[config.mk]
export PLATFORM = ihp-sg13g2
export DESIGN_NAME = maquina_preparo
export DESIGN_NICKNAME = d
export VERILOG_FILES = /design/src/rtl/maquina_preparo.sv
export SDC_FILE = /design/constraint.sdc
export NUM_CORES = 1
export LEC_CHECK = 0
export BUFFER_PORTS_ARGS = -buffer_cell sg13g2_buf_4
export CORE_MARGIN = 20
export CORE_UTILIZATION = 40
export CTS_CLUSTER_DIAMETER = 80
export CTS_CLUSTER_SIZE = 6
export DETAILED_ROUTE_END_ITERATION = 7
export GPL_ROUTABILITY_DRIVEN = 1
export HOLD_SLACK_MARGIN = 0.1
export PLACE_DENSITY = 0.6
export REMOVE_ABC_BUFFERS = 1
export SLEW_MARGIN = 20
export SYNTH_ARGS = -nofsm -noshare
export SYNTH_HDL_FRONTEND = slang
export SYNTH_SLANG_ARGS = --single-unit
[constraint.sdc]
create_clock -name CLK -period 3 [get_ports CLK]
set_input_delay 0.15 -clock CLK [delete_from_list [all_inputs] [get_ports CLK]]
set_output_delay 0.15 -clock CLK [all_outputs]
set_load 0.005 [all_outputs]
[src/rtl/maquina_preparo.sv]
// maquina_preparo: drink preparation controller that watches the selector, runs timed
// recipe phases over the valves and reports completion or error back to the selector.
module maquina_preparo #(
  parameter int TIMEOUT_CICLOS = 50,
  parameter int T_AGUA         = 8,
  parameter int T_PO           = 4,
  parameter int T_LEITE        = 6,
  parameter int T_ENTREGA      = 3
) (
  input  logic       CLK,
  input  logic       RST,
  input  logic [1:0] STATUS,
  input  logic [3:0] BEBIDA,
  output logic       TIMER,
  output logic       AGUA,
  output logic       CAFE,
  output logic       CHA,
  output logic       LEITE,
  output logic       OCUPADO,
  output logic       PRONTO,
  output logic       ERRO,
  output logic [2:0] FASE
);
  typedef enum logic [2:0] {
    OCIOSO, CONTAGEM, FASE_AGUA, FASE_PO, FASE_LEITE, ENTREGA, FIM, S_ERRO
  } estado_t;

  function automatic logic [15:0] dur(input int t);
    return (t < 1) ? 16'd1 : 16'(t);
  endfunction

  localparam logic [15:0] D_AGUA   = dur(T_AGUA);
  localparam logic [15:0] D_PO     = dur(T_PO);
  localparam logic [15:0] D_LEITE  = dur(T_LEITE);
  localparam logic [15:0] D_LEITE2 = dur(2 * T_LEITE);
  localparam logic [15:0] D_ENT    = dur(T_ENTREGA);
  localparam logic [15:0] TMAX     = 16'(TIMEOUT_CICLOS - 1);

  estado_t     st_q, st_d;
  logic [15:0] cnt_q, cnt_d, inat_q, inat_d;
  logic [3:0]  beb_q, beb_d, prev_q;
  logic        timer_q, timer_d, pronto_q, pronto_d;
  logic        expira, leite;

  assign expira = cnt_q <= 16'd1;
  assign leite  = (beb_q == 4'd2) || (beb_q == 4'd4);

  always_comb begin
    st_d     = st_q;
    cnt_d    = cnt_q;
    inat_d   = inat_q;
    beb_d    = beb_q;
    timer_d  = 1'b0;
    pronto_d = 1'b0;
    case (st_q)
      OCIOSO: begin
        st_d   = (STATUS == 2'b01) ? CONTAGEM : STATUS[1] ? S_ERRO : OCIOSO;
        inat_d = '0;
      end
      CONTAGEM: begin
        // any change of the drink code counts as user activity
        inat_d  = (BEBIDA != prev_q) ? '0 : (inat_q >= TMAX) ? TMAX : inat_q + 16'd1;
        beb_d   = (STATUS == 2'b11) ? BEBIDA : beb_q;
        st_d    = (STATUS == 2'b11) ? ((BEBIDA inside {[4'd1:4'd4]}) ? FASE_AGUA : S_ERRO) :
                  (STATUS == 2'b10) ? S_ERRO : (STATUS == 2'b00) ? OCIOSO : CONTAGEM;
        cnt_d   = D_AGUA;
        timer_d = (st_d == CONTAGEM) && (timer_q || inat_d == TMAX);
      end
      FASE_AGUA: begin
        st_d  = expira ? FASE_PO : FASE_AGUA;
        cnt_d = expira ? D_PO : cnt_q - 16'd1;
      end
      FASE_PO: begin
        st_d  = expira ? (leite ? FASE_LEITE : ENTREGA) : FASE_PO;
        cnt_d = expira ? ((beb_q == 4'd4) ? D_LEITE2 : leite ? D_LEITE : D_ENT) : cnt_q - 16'd1;
      end
      FASE_LEITE: begin
        st_d  = expira ? ENTREGA : FASE_LEITE;
        cnt_d = expira ? D_ENT : cnt_q - 16'd1;
      end
      ENTREGA: begin
        st_d     = expira ? FIM : ENTREGA;
        cnt_d    = expira ? cnt_q : cnt_q - 16'd1;
        pronto_d = expira;
      end
      default: st_d = (STATUS == 2'b00) ? OCIOSO : st_q;
    endcase
  end

  always_ff @(posedge CLK or posedge RST) begin
    if (RST) begin
      st_q     <= OCIOSO;
      cnt_q    <= '0;
      inat_q   <= '0;
      beb_q    <= '0;
      prev_q   <= '0;
      timer_q  <= 1'b0;
      pronto_q <= 1'b0;
    end else begin
      st_q     <= st_d;
      cnt_q    <= cnt_d;
      inat_q   <= inat_d;
      beb_q    <= beb_d;
      prev_q   <= BEBIDA;
      timer_q  <= timer_d;
      pronto_q <= pronto_d;
    end
  end

  assign TIMER   = timer_q;
  assign PRONTO  = pronto_q;
  assign AGUA    = st_q == FASE_AGUA;
  assign CAFE    = (st_q == FASE_PO) && (beb_q != 4'd3);
  assign CHA     = (st_q == FASE_PO) && (beb_q == 4'd3);
  assign LEITE   = st_q == FASE_LEITE;
  assign OCUPADO = st_q inside {FASE_AGUA, FASE_PO, FASE_LEITE, ENTREGA, FIM};
  assign ERRO    = st_q == S_ERRO;
  assign FASE    = st_q;
endmodule
# Yosys cells after proc, flatten, opt, wreduce, memory -nomap -nowiden
# Index checks and enable logic that the tools add are counted.
[op_classes]
add_sub_neg = 2
n_lt_le_gt_ge = 4
eq_ne = 18
n_mux = 25
n_reduce_logical = 14
[ops]
columns = ["cell", "count"]
rows = [
  ["16-bit two-way mux", 6],
  ["16-bit one-hot mux with 5 select lines", 1],
  ["16-bit one-hot mux with 2 select lines", 1],
  ["3-bit two-way mux", 8],
  ["3-bit one-hot mux with 6 select lines", 1],
  ["16-bit by 1-bit adder with 16-bit output (second input constant)", 1],
  ["16-bit by 6-bit equality test with 1-bit output (second input constant)", 1],
  ["16-bit by 6-bit greater-or-equal comparator with 1-bit output (second input constant)", 1],
  ["16-bit by 1-bit less-or-equal comparator with 1-bit output (second input constant)", 1],
  ["16-bit by 1-bit subtractor with 16-bit output (second input constant)", 1],
  ["3-bit equality test (second input constant)", 4],
  ["5-bit nonzero test", 2],
  ["4-bit by 2-bit equality test with 1-bit output (second input constant)", 2],
  ["7-bit nonzero test", 1],
  ["3-bit by 1-bit equality test with 1-bit output (second input constant)", 2],
  ["3-bit by 2-bit equality test with 1-bit output (second input constant)", 2],
  ["1-bit two-way mux", 6],
  ["2-bit equality test (second input constant)", 2],
  ["4-bit by 3-bit equality test with 1-bit output (second input constant)", 1],
  ["4-bit by 1-bit greater-or-equal comparator with 1-bit output (second input constant)", 1],
  ["4-bit by 3-bit less-or-equal comparator with 1-bit output (second input constant)", 1],
  ["1-bit logical AND", 4],
  ["4-bit two-way mux", 1],
  ["4-bit by 2-bit != test with 1-bit output (second input constant)", 1],
  ["9 further kinds", 11],
]
[totals]
ff_bits = 45
input_bits = 8
out_inout_bits = 11
wordCells = 70

# Longest topological paths before layout
# Gate-level depths: netlist of the first run.
[logic_depth]
ltp_word = 7
mapped_depth = 9
depth_no_buf = 6

# Worst setup path after synthesis of the first run
# Ideal clock, no wire load.
[synth_timing]
path_kind = "flip-flop to flip-flop"
start = "register cnt_q[10]"
end = "register cnt_q[4]"
setup_time_ps = 129
arrival_ps = 1132
t_required_ps = 2871
path_slack_ps = 1738
path_stages_with_launch = 9
n_path_buf = 2
synth_period_minus_slack_ps = 1262
path_cell_list = "dfrbpq_1 -> or4_1 -> or4_1 -> buf_4 -> o21ai_1 -> a21o_2 -> buf_8 -> o21ai_1 -> o21ai_1"
[synth_between]
elab_chain_cells = 3
word_cells_on_any_way = 7
cone_classes = "1 x order compare; 1 x eq/ne; 4 x mux; 1 x reduce/logical"
[synth_lines]
columns = ["element", "line_no", "text"]
rows = [
  ["start, declared", "40", "logic [15:0] cnt_q, cnt_d, inat_q, inat_d;"],
  ["start signal, assigned", "101", "cnt_q <= cnt_d;"],
  ["16-bit by 1-bit less-or-equal comparator with 1-bit output (*)", "45", "assign expira = cnt_q <= 16'd1;"],
  ["16-bit two-way mux, or another cell as far along", "79", "cnt_d = expira ? D_ENT : cnt_q - 16'd1;"],
  ["16-bit one-hot mux with 5 select lines / 2-bit AND reduction (equally long branches)", "n/a", ""],
]
# Mark *: on every way between the ends. The rest lies on a longest branch, timed or not.
# A chain may end at the register's enable or synchronous reset.

# Final worst setup path of the first run
[layout_timing]
start = "register st_q[1], in the netlist FASE[1]"
end = "output port CHA"
[layout_between]
elab_chain_cells = 2
[layout_lines]
columns = ["element", "line_no", "text"]
rows = [
  ["start, declared", "39", "estado_t st_q, st_d;"],
  ["start signal, assigned", "100", "st_q <= st_d;"],
  ["3-bit by 2-bit equality test with 1-bit output", "114", "assign CHA = (st_q == FASE_PO) && (beb_q == 4'd3);"],
  ["1-bit logical AND", "114", ""],
  ["end, declared", "17", "output logic CHA,"],
]
# Every way passes these cells.

==> results of run 1 <==
[flip-flops by register name, indices dropped and copies added, names as in the netlist]
register and cells:
inat_q 6, FASE 3, prev_q 4, beb_q 4, cnt_q 16, TIMER 1, PRONTO 1
[layer usage]
layer	part of all wire, %	GRT usage (%)	vias to the layer above
Metal1	-	-	965
Metal2	51	13.0	808
Metal3	48	9.07	17
Metal4	0.99	0	0
Metal5	0	0	-
[cell usage after synthesis]
cell type | n | area share, %
nor3_2 | 1 | 0.44
buf_1 | 5 | 0.98
nor2_2 | 2 | 0.59
or3_1 | 2 | 0.69
xor2_1 | 5 | 2.0
buf_4 | 1 | 0.39
mux2_1 | 4 | 2.0
nor3_1 | 7 | 1.7
a21o_1 | 4 | 1.4
or4_1 | 2 | 0.79
a22oi_1 | 2 | 0.59
xnor2_1 | 2 | 0.79
nand3_1 | 7 | 1.7
and2_1 | 1 | 0.25
and3_1 | 2 | 0.69
a221oi_1 | 1 | 0.39
nor2b_1 | 5 | 1.2
buf_2 | 1 | 0.25
nand4_1 | 6 | 1.8
a21o_2 | 1 | 0.39
and4_1 | 2 | 0.79
nor4_2 | 2 | 1.2
nor4_1 | 7 | 2.1
nand2_1 | 24 | 4.7
buf_8 | 2 | 1.3
nand2b_1 | 12 | 2.9
inv_1 | 15 | 2.2
nor2_1 | 22 | 4.3
o21ai_1 | 41 | 10
or2_1 | 2 | 0.49
a21oi_1 | 19 | 4.7
dfrbpq_1 | 35 | 46
[cells by family (layout without fill, tap and decap cells)]
kind of cell	Yosys count	after routing	synth area share, %
AND/OR/NAND/NOR	106	106	26.3
AO/OA/AOI/OAI	68	68	17.5
flip-flops	35	35	46.4
buffers and inverters	24	66	5.10
XOR/XNOR	7	7	2.75
multiplexers	4	4	1.96
[final cells by class]
cell class / instances / area, sq um
sequential: 35 / 1710
multi-input combinational: 185 / 1790
fill: 521 / 4470
inverter: 15 / 81.6
timing repair buffer: 37 / 445
clock inverter: 5 / 27.2
clock buffer: 9 / 131
[final timing paths]
kind / start / to / slack (ns) / depth (start not counted)
setup / recovery: FASE[1]$_DFFE_PP0P_ / CHA / 1.37 / 7
hold / removal: STATUS[1] / TIMER$_DFF_PP0_ / 0.16 / 4
setup reg to reg: cnt_q[10]$_DFFE_PP0P_ / cnt_q[7]$_DFFE_PP0P_ / 1.47 / 7
hold reg to reg: cnt_q[15]$_DFFE_PP0P_ / cnt_q[15]$_DFFE_PP0P_ / 0.29 / 2
max in group asynchronous: RST / PRONTO$_DFF_PP0_ / 2.16 / 4
min in group asynchronous: RST / prev_q[1]$_DFF_PP0_ / 0.27 / 2
[worst min-delay path: stages]
cell and delay (ns):
buf_4 0.08, inv_1 0.05, nand4_1 0.05, a21oi_1 0.03
[where the power goes]
group	total, W	switching [W]	internal [W]
Combinational	0.000608	0.000352	0.000256
Clock	0.000227	0.000112	0.000115
Sequential	0.000921	0.000103	0.000818
[per-stage QoR]
step | setup WS [ns] | hold WS [ns]
after floorplan | 1.59 | 0.182
after detailed placement | 1.48 | 0.253
final | 1.37 | 0.163
after global placement | 1.52 | 0.252
after global routing | 1.20 | 0.151
after CTS | 1.37 | 0.156
[timing repair]
action | CTS | global route
resized for setup | 0 | 0
endpoints found under the setup margin | 0 | 0
hold buffers | 5 | 0
hold endpoints to repair | 5 | 0
==> flow_metrics.env, run 1 <==
export IMPL_yosysWarnings=1
export IMPL_rows=24
export IMPL_startpoint_type="register"
export IMPL_die_y_um=136
export IMPL_synth_seq_cells=35
export IMPL_area_delta_synth_final_pct=13.4
export IMPL_finalNonFillerCells=286
export IMPL_htreeDepth=3
export IMPL_clk_latency_ns=0.23
export IMPL_cts_tree="done"
export IMPL_syn_cell_area_sq_um=3700
export IMPL_most_common_layout_cells="o21ai_1, dfrbpq_1, buf_4"
export IMPL_numPortBuffers=18
export IMPL_fin_skew_ns=0.00714
export IMPL_synth_distinct_cells=32
export IMPL_wirelength_um=6590
export IMPL_hold_path_class="in2reg"
export IMPL_worst_pin_slew_ns=0.359
export IMPL_cp_slowest_cell="dfrbpq_1"
export IMPL_cts_sinks=35
export IMPL_cts_buffers=9
export IMPL_final_cell_area_sq_um=4190
export IMPL_wire_per_inst_um=23.0
export IMPL_synth_cells=244
export IMPL_max_cap_viol_count=0
export IMPL_antenna_found_initial=0
export IMPL_nets=291
export IMPL_drv_fanout=0
export IMPL_period_minus_slack_ns=1.63
export IMPL_remaining_drc_errors=0
export IMPL_dr_pass1_iters=4
export IMPL_start_util_pct=42.7
export IMPL_core_area_sq_um=8670
export IMPL_final_common_cell="o21ai_1"
export IMPL_worstSetupPathType="reg2out"
export IMPL_critical_path_buf_inv_count=4
export IMPL_post_route_period_util_pct=54.3
export IMPL_power_w=0.00176
export IMPL_die_area_sq_um=18500
export IMPL_crit_chain="buf_1 -> buf_1 -> inv_1 -> nor2_1 -> nand2_1 -> nor4_1 -> buf_4"
export IMPL_globalplace_congestion=0.472
export IMPL_synth_seq_area_share_pct=46.4
export IMPL_cpPeakStageDelay_ns=0.20
export IMPL_drv_slew=0
export IMPL_grt_usage_pct=5.42
export IMPL_grt_first_pass_wirelength_um=11000
export IMPL_setup_viol=0
export IMPL_place_area_sq_um=3950
export IMPL_cp_arrival_ns=1.48
export IMPL_cp_max_fo=8
export IMPL_required_ns=2.85
export IMPL_p_leak_nw=298
export IMPL_fmax_mhz=613
export IMPL_grt_remaining_overflow=0
export IMPL_ant_nets=0
export IMPL_dp_cells=267
export IMPL_finalHoldViolations=0
export IMPL_dr_wl_metal3_um=3160
export IMPL_drive_above_1_share_pct=11.5
export IMPL_clock_path_buffers=2
export IMPL_cts_setup_buffers=0
export IMPL_slew_headroom_pct=85.7
export IMPL_io_pins=19
export IMPL_dp_hpwl_um=4930
export IMPL_num_vias=1790
export IMPL_grt_pass1_vias=1844
export IMPL_wl_metal2_um=3370
export IMPL_status="completed"
export IMPL_grt_max_degree=9
export IMPL_die_x_um=136
export IMPL_clk_pin_slew_ns=0.04
export IMPL_worstSetupEndpointType="primary output"
export IMPL_taps=0
export IMPL_metal4_length_um=65
export IMPL_clockRootBuffer="buf_4"
export IMPL_peakVddDrop_uv=2680
export IMPL_crit_family="buffers and inverters"
export IMPL_tns_ns=0
export IMPL_rsz0062_at_grt="no"
export IMPL_diodes=0
export IMPL_power_density_nw_per_um2=419
export IMPL_timing_critical_path_mode_cell="buf_1"
export IMPL_avgSynthCellArea_sq_um=15.2
export IMPL_first_iter_violations=73
export IMPL_final_core_util_pct=48.4
export IMPL_via_per_inst=6.26
Power figures use the tool's default switching activity.
==> inputs of run 2 (changes only) <==
==> constraint.sdc (replaced) <==
create_clock -name CLK -period 1.5 [get_ports CLK]
set_input_delay 0.075 -clock CLK [delete_from_list [all_inputs] [get_ports CLK]]
set_output_delay 0.075 -clock CLK [all_outputs]
set_load 0.005 [all_outputs]
==> run 2 against run 1 <==
First-iteration DRC count fell by 11%; final area up 3.7%; critical path depth is the same; total power increased by 100%; sequential share of layout area down 1.5 points; combinational power increased by 110%; global-route usage is 0.20 points lower; non-clock buffer count grew 15; hold slack got worse by 0.0099 ns; critical path type is now reg2reg; critical endpoint is now cnt_q[3]$_DFFE_PP0P_; largest power group unchanged.
==> flow_metrics.env, run 2 (same netlist as run 1, synthesis figures left out) <==
export IMPL_globalplace_congestion=0.472
export IMPL_final_common_cell="o21ai_1"
export IMPL_cpPeakStageDelay_ns=0.25
export IMPL_cts_buffers=9
export IMPL_ant_nets=0
export IMPL_required_ns=1.61
export IMPL_cts_sinks=35
export IMPL_top_register="cnt_q"
export IMPL_io_pins=19
export IMPL_cp_arrival_ns=1.47
export IMPL_dr_pass1_iters=4
export IMPL_nets=306
export IMPL_num_vias=1831
export IMPL_start_util_pct=42.7
export IMPL_fin_skew_ns=0.00732
export IMPL_place_area_sq_um=4040
export IMPL_drv_fanout=0
export IMPL_wire_per_inst_um=21.9
export IMPL_diodes=0
export IMPL_htreeDepth=3
export IMPL_final_cell_area_sq_um=4350
export IMPL_dr_wl_metal3_um=3080
export IMPL_multiInputGateArea_sq_um=1820
export IMPL_regArea_sq_um=1710
export IMPL_nFillCells=528
export IMPL_fmax_mhz=736
export IMPL_most_common_layout_cells="o21ai_1, dfrbpq_1, buf_4"
export IMPL_area_delta_synth_final_pct=17.6
export IMPL_grt_pass1_vias=1830
export IMPL_tns_ns=0
export IMPL_top_layer="Metal4"
export IMPL_setup_viol=0
export IMPL_remaining_drc_errors=0
export IMPL_drive_above_1_share_pct=13.3
export IMPL_wl_metal2_um=3450
export IMPL_die_area_sq_um=18500
export IMPL_numPortBuffers=18
export IMPL_first_iter_violations=65
export IMPL_worstSetupEndpointType="register"
export IMPL_via_per_inst=6.08
export IMPL_grt_max_degree=9
export IMPL_grt_remaining_overflow=0
export IMPL_cp_slowest_cell="or4_1"
export IMPL_status="completed"
export IMPL_clock_path_buffers=2
export IMPL_metal4_length_um=80
export IMPL_period_minus_slack_ns=1.36
export IMPL_p_leak_nw=287
export IMPL_crit_chain="or4_1 -> or4_1 -> buf_1 -> nor2_2 -> o21ai_1 -> nand3_1 -> a21o_1"
export IMPL_rsz0062_at_grt="no"
export IMPL_post_route_period_util_pct=90.6
export IMPL_rows=24
export IMPL_clockRootBuffer="buf_4"
export IMPL_cts_tree="done"
export IMPL_peakVddDrop_uv=5820
export IMPL_timing_critical_path_mode_cell="or4_1"
export IMPL_worstSetupPathType="reg2reg"
export IMPL_hold_path_class="in2reg"
export IMPL_largest_registers="cnt_q: 16 flops, inat_q: 6 flops"
export IMPL_worst_pin_slew_ns=0.359
export IMPL_largest_reg_flops=16
export IMPL_grt_usage_pct=5.22
export IMPL_place_ws_ns=0.115
export IMPL_critical_path_buf_inv_count=1
export IMPL_wirelength_um=6600
export IMPL_drv_slew=0
export IMPL_clk_latency_ns=0.23
export IMPL_startpoint_type="register"
export IMPL_finalHoldViolations=0
export IMPL_worst_slack_ns=0.140
export IMPL_antenna_found_initial=0
export IMPL_die_y_um=136
export IMPL_cp_max_fo=7
export IMPL_grt_first_pass_wirelength_um=10600
export IMPL_crit_family="simple AND/OR/NAND/NOR gates"
export IMPL_final_core_util_pct=50.2
export IMPL_max_cap_viol_count=0
export IMPL_clk_pin_slew_ns=0.05
export IMPL_die_x_um=136
export IMPL_dp_hpwl_um=5100
export IMPL_taps=0
export IMPL_core_area_sq_um=8670
export IMPL_power_density_nw_per_um2=825
export IMPL_slew_headroom_pct=85.7
run 2: cell count changes in the layout (fill, tap and decap cells not counted):
cell,delta
buf_1,+10
buf_2,+3
buf_4,+1
dlygate4sd3_1,+1
nor2_1,-1
nor2_2,+1
nor4_1,-2
nor4_2,+2
run 2: worst reg2reg max path, stage by stage (launching register included):
cell	delay, ns
dfrbpq_1	0.20
or4_1	0.25
or4_1	0.21
buf_1	0.11
nor2_2	0.14
o21ai_1	0.15
nand3_1	0.07
a21o_1	0.11
run 2: repair_timing:
item                                   4_1_cts  5_1_grt
gates resized for setup                      0        4
setup endpoints to repair                    0        8
hold buffers                                 6        0
endpoints found under the hold margin        9        0
setup buffers                                0        3
run 2: routing by layer:
layer   track usage [%]  vias up
Metal1                -      994
Metal5                0        -
Metal2             12.2      810
Metal4                0        0
Metal3             9.03       27
run 2: area by class of cell:
| type | instances | share of cell area (%) |
|---|---|---|
| clock buffer | 9 | 3.00 |
| sequential | 35 | 39.4 |
| timing repair buffer | 52 | 13.2 |
| inverter | 15 | 1.88 |
| clock inverter | 5 | 0.626 |
| multi-input combinational | 185 | 41.8 |
run 2: through the flow:
stage / hold WS, ns / cells / power (W)
after floorplan: 0.107 / 235 / 0.00263
after global placement: 0.177 / 278 / 0.00309
after detailed placement: 0.177 / 278 / 0.00309
after CTS: 0.143 / 298 / 0.00356
after global routing: 0.155 / 301 / 0.00381
final: 0.153 / 301 / 0.00359
run 2: final timing paths:
| check | start | to | slack, ns | cells past startpoint |
|---|---|---|---|---|
| worst min-delay path | STATUS[1] | FASE[0]$_DFFE_PP0P_ | 0.15 | 4 |
| min in group asynchronous | RST | prev_q[2]$_DFF_PP0_ | 0.17 | 2 |
| worst min register to register | cnt_q[15]$_DFFE_PP0P_ | cnt_q[15]$_DFFE_PP0P_ | 0.29 | 2 |
| max in group asynchronous | RST | cnt_q[3]$_DFFE_PP0P_ | 0.89 | 4 |
| worst max-delay path | cnt_q[11]$_DFFE_PP0P_ | cnt_q[3]$_DFFE_PP0P_ | 0.14 | 7 |
| worst max register to register | cnt_q[11]$_DFFE_PP0P_ | cnt_q[3]$_DFFE_PP0P_ | 0.14 | 7 |
run 2: report_power, final:
group          internal (W)  switching, W
combinational      0.000575      0.000723
sequential          0.00164      0.000201
clock              0.000229      0.000224
total               0.00244       0.00115
==> inputs of run 3 (changes only) <==
--- a/config.mk
+++ b/config.mk
@@ -6,14 +6,12 @@
 export NUM_CORES = 1
 export LEC_CHECK = 0
 export BUFFER_PORTS_ARGS = -buffer_cell sg13g2_buf_4
-export CORE_MARGIN = 20
 export CORE_UTILIZATION = 40
 export CTS_CLUSTER_DIAMETER = 80
 export CTS_CLUSTER_SIZE = 6
 export DETAILED_ROUTE_END_ITERATION = 7
 export GPL_ROUTABILITY_DRIVEN = 1
 export HOLD_SLACK_MARGIN = 0.1
-export PLACE_DENSITY = 0.6
 export REMOVE_ABC_BUFFERS = 1
 export SLEW_MARGIN = 20
 export SYNTH_ARGS = -nofsm -noshare
==> run 3 against run 2 <==
First-iteration DRC count is 23% higher; die area down 7.2%; non-clock buffer count grew 1; total power increased by 1.4%; critical path depth fell by 1; count of clock-buffer cells in the layout unchanged; worst setup slack worse by 0.0034 ns.
==> flow_metrics.env, run 3 (same netlist as run 1, synthesis figures left out) <==
export IMPL_tns_ns=0
export IMPL_ant_nets=0
export IMPL_wl_metal2_um=3810
export IMPL_cp_slowest_cell="dfrbpq_1"
export IMPL_cpPeakStageDelay_ns=0.26
export IMPL_post_route_period_util_pct=90.9
export IMPL_io_pins=19
export IMPL_via_per_inst=6.26
export IMPL_finalHoldViolations=0
export IMPL_most_common_layout_cells="o21ai_1, dfrbpq_1, buf_4"
export IMPL_die_x_um=131
export IMPL_globalplace_congestion=0.476
export IMPL_clk_latency_ns=0.23
export IMPL_metal3_usage_pct=9.01
export IMPL_max_cap_viol_count=0
export IMPL_rsz0062_at_grt="no"
export IMPL_dr_pass1_iters=4
export IMPL_cts_tree="done"
export IMPL_cp_max_fo=6
export IMPL_dp_hpwl_um=5240
export IMPL_power_density_nw_per_um2=840
export IMPL_period_minus_slack_ns=1.36
export IMPL_largest_reg_flops=16
export IMPL_num_vias=1891
export IMPL_diodes=0
export IMPL_peakVddDrop_uv=5370
export IMPL_switchingPower_w=0.00119
export IMPL_pwr_share_clk_pct=12.7
export IMPL_p_sw_share_pct=32.6
export IMPL_worstSetupEndpointType="primary output"
export IMPL_cts_buffers=9
export IMPL_place_area_sq_um=4040
export IMPL_busiest_layer="Metal2"
export IMPL_grt_first_pass_wirelength_um=11200
export IMPL_setup_viol=0
export IMPL_hold_path_class="in2reg"
export IMPL_cts_sinks=35
export IMPL_p_leak_nw=311
export IMPL_cp_arrival_ns=1.29
export IMPL_start_util_pct=41.0
export IMPL_grt_remaining_overflow=0
export IMPL_startpoint_type="register"
export IMPL_clockRootBuffer="buf_4"
export IMPL_clock_path_buffers=2
export IMPL_worst_pin_slew_ns=0.373
export IMPL_core_area_sq_um=9030
export IMPL_largest_registers="cnt_q: 16 flops, inat_q: 6 flops"
export IMPL_metal4_usage_pct=0.329
export IMPL_drive_above_1_share_pct=12.3
export IMPL_taps=0
export IMPL_area_delta_synth_final_pct=17.2
export IMPL_required_ns=1.42
export IMPL_grt_max_degree=9
export IMPL_final_cell_area_sq_um=4330
export IMPL_first_iter_violations=80
export IMPL_nets=307
export IMPL_numPortBuffers=18
export IMPL_drv_fanout=0
export IMPL_rows=25
export IMPL_final_common_cell="o21ai_1"
export IMPL_fmax_mhz=734
export IMPL_slew_headroom_pct=85.1
export IMPL_crit_chain="inv_1 -> buf_1 -> nor2_1 -> nand2_1 -> nor4_1 -> buf_4"
export IMPL_die_area_sq_um=17200
export IMPL_clk_pin_slew_ns=0.04
export IMPL_htreeDepth=3
export IMPL_antenna_found_initial=0
export IMPL_seq_power_share_pct=50.6
export IMPL_combPwrFrac_pct=36.6
export IMPL_nFillCells=559
export IMPL_grt_pass1_vias=1858
export IMPL_dr_wl_metal3_um=2930
export IMPL_drv_slew=0
export IMPL_fin_skew_ns=0.00380
export IMPL_p_int_w=0.00245
export IMPL_metal4_length_um=177
export IMPL_worstSetupPathType="reg2out"
export IMPL_status="completed"
export IMPL_top_register="cnt_q"
export IMPL_wirelength_um=6910
export IMPL_remaining_drc_errors=0
export IMPL_die_y_um=131
export IMPL_wire_per_inst_um=22.9
export IMPL_grt_util_metal2_pct=15.0
export IMPL_grt_usage_pct=5.88
[run 3: critical path, delay by kind of cell, from the launching register on]
family                 cells  cell delay, ns
and+or+nand+nor            3            0.47
buffers and inverters      3            0.33
DFF                        1            0.26
[run 3: layout make-up]
cell class                      instances  area, sq um  area share (%)
Multi-Input combinational cell        185         1810            41.6
Clock inverter                          5         27.2           0.628
Clock buffer                            9          131            3.01
Sequential cell                        35         1710            39.6
Timing Repair Buffer                   53          575            13.3
Inverter                               15         81.6            1.88
[run 3: through the flow]
| step | util, % | worst slack (ns) | total power (W) | hold slack (ns) | instances |
|---|---|---|---|---|---|
| 5_1_grt | 48.0 | 0.00964 | 0.00387 | 0.146 | 302 |
| 3_3_place_gp | 44.8 | 0.0792 | 0.00309 | 0.180 | 279 |
| 4_1_cts | 47.6 | 0.0245 | 0.00360 | 0.130 | 299 |
| 6_report | 48.0 | 0.137 | 0.00364 | 0.145 | 302 |
| 2_1_floorplan | - | 0.0871 | 0.00263 | 0.107 | 235 |
| 3_5_place_dp | 44.8 | 0.0478 | 0.00312 | 0.179 | 279 |
[run 3: power by group through the flow]
stage	combinational, W	sequential, W	clock, W
2_1_floorplan	0.000787	0.00184	0
3_3_place_gp	0.00125	0.00184	0
3_5_place_dp	0.00127	0.00185	0
4_1_cts	0.00129	0.00184	0.000476
5_1_grt	0.00148	0.00187	0.000517
6_report	0.00133	0.00184	0.000464
[run 3: metal layers]
metal	vias up	part of all wire, %
Metal1	1002	-
Metal2	853	55
Metal3	36	42
Metal4	0	2.6
Metal5	-	0
[run 3: path summary, 6_finish.rpt]
path                       slack [ns]               endpoint  depth (start not counted)                  start
setup / recovery                 0.14                    CHA                          6    FASE[1]$_DFFE_PP0P_
hold / removal                   0.15    FASE[1]$_DFFE_PP0P_                          5              STATUS[1]
hold reg to reg                  0.29  inat_q[3]$_DFFE_PP0P_                          1  inat_q[3]$_DFFE_PP0P_
max in group asynchronous        0.92        TIMER$_DFF_PP0_                          4                    RST
min in group asynchronous        0.18   beb_q[0]$_DFFE_PP0P_                          2                    RST
setup reg to reg                 0.16   cnt_q[3]$_DFFE_PP0P_                          7  cnt_q[11]$_DFFE_PP0P_
[run 3: what timing repair did]
action | CTS | global route
resized for setup | 0 | 2
hold buffers | 6 | 0
endpoints found under the setup margin | 0 | 9
hold endpoints to repair | 9 | 0
setup buffers | 0 | 3
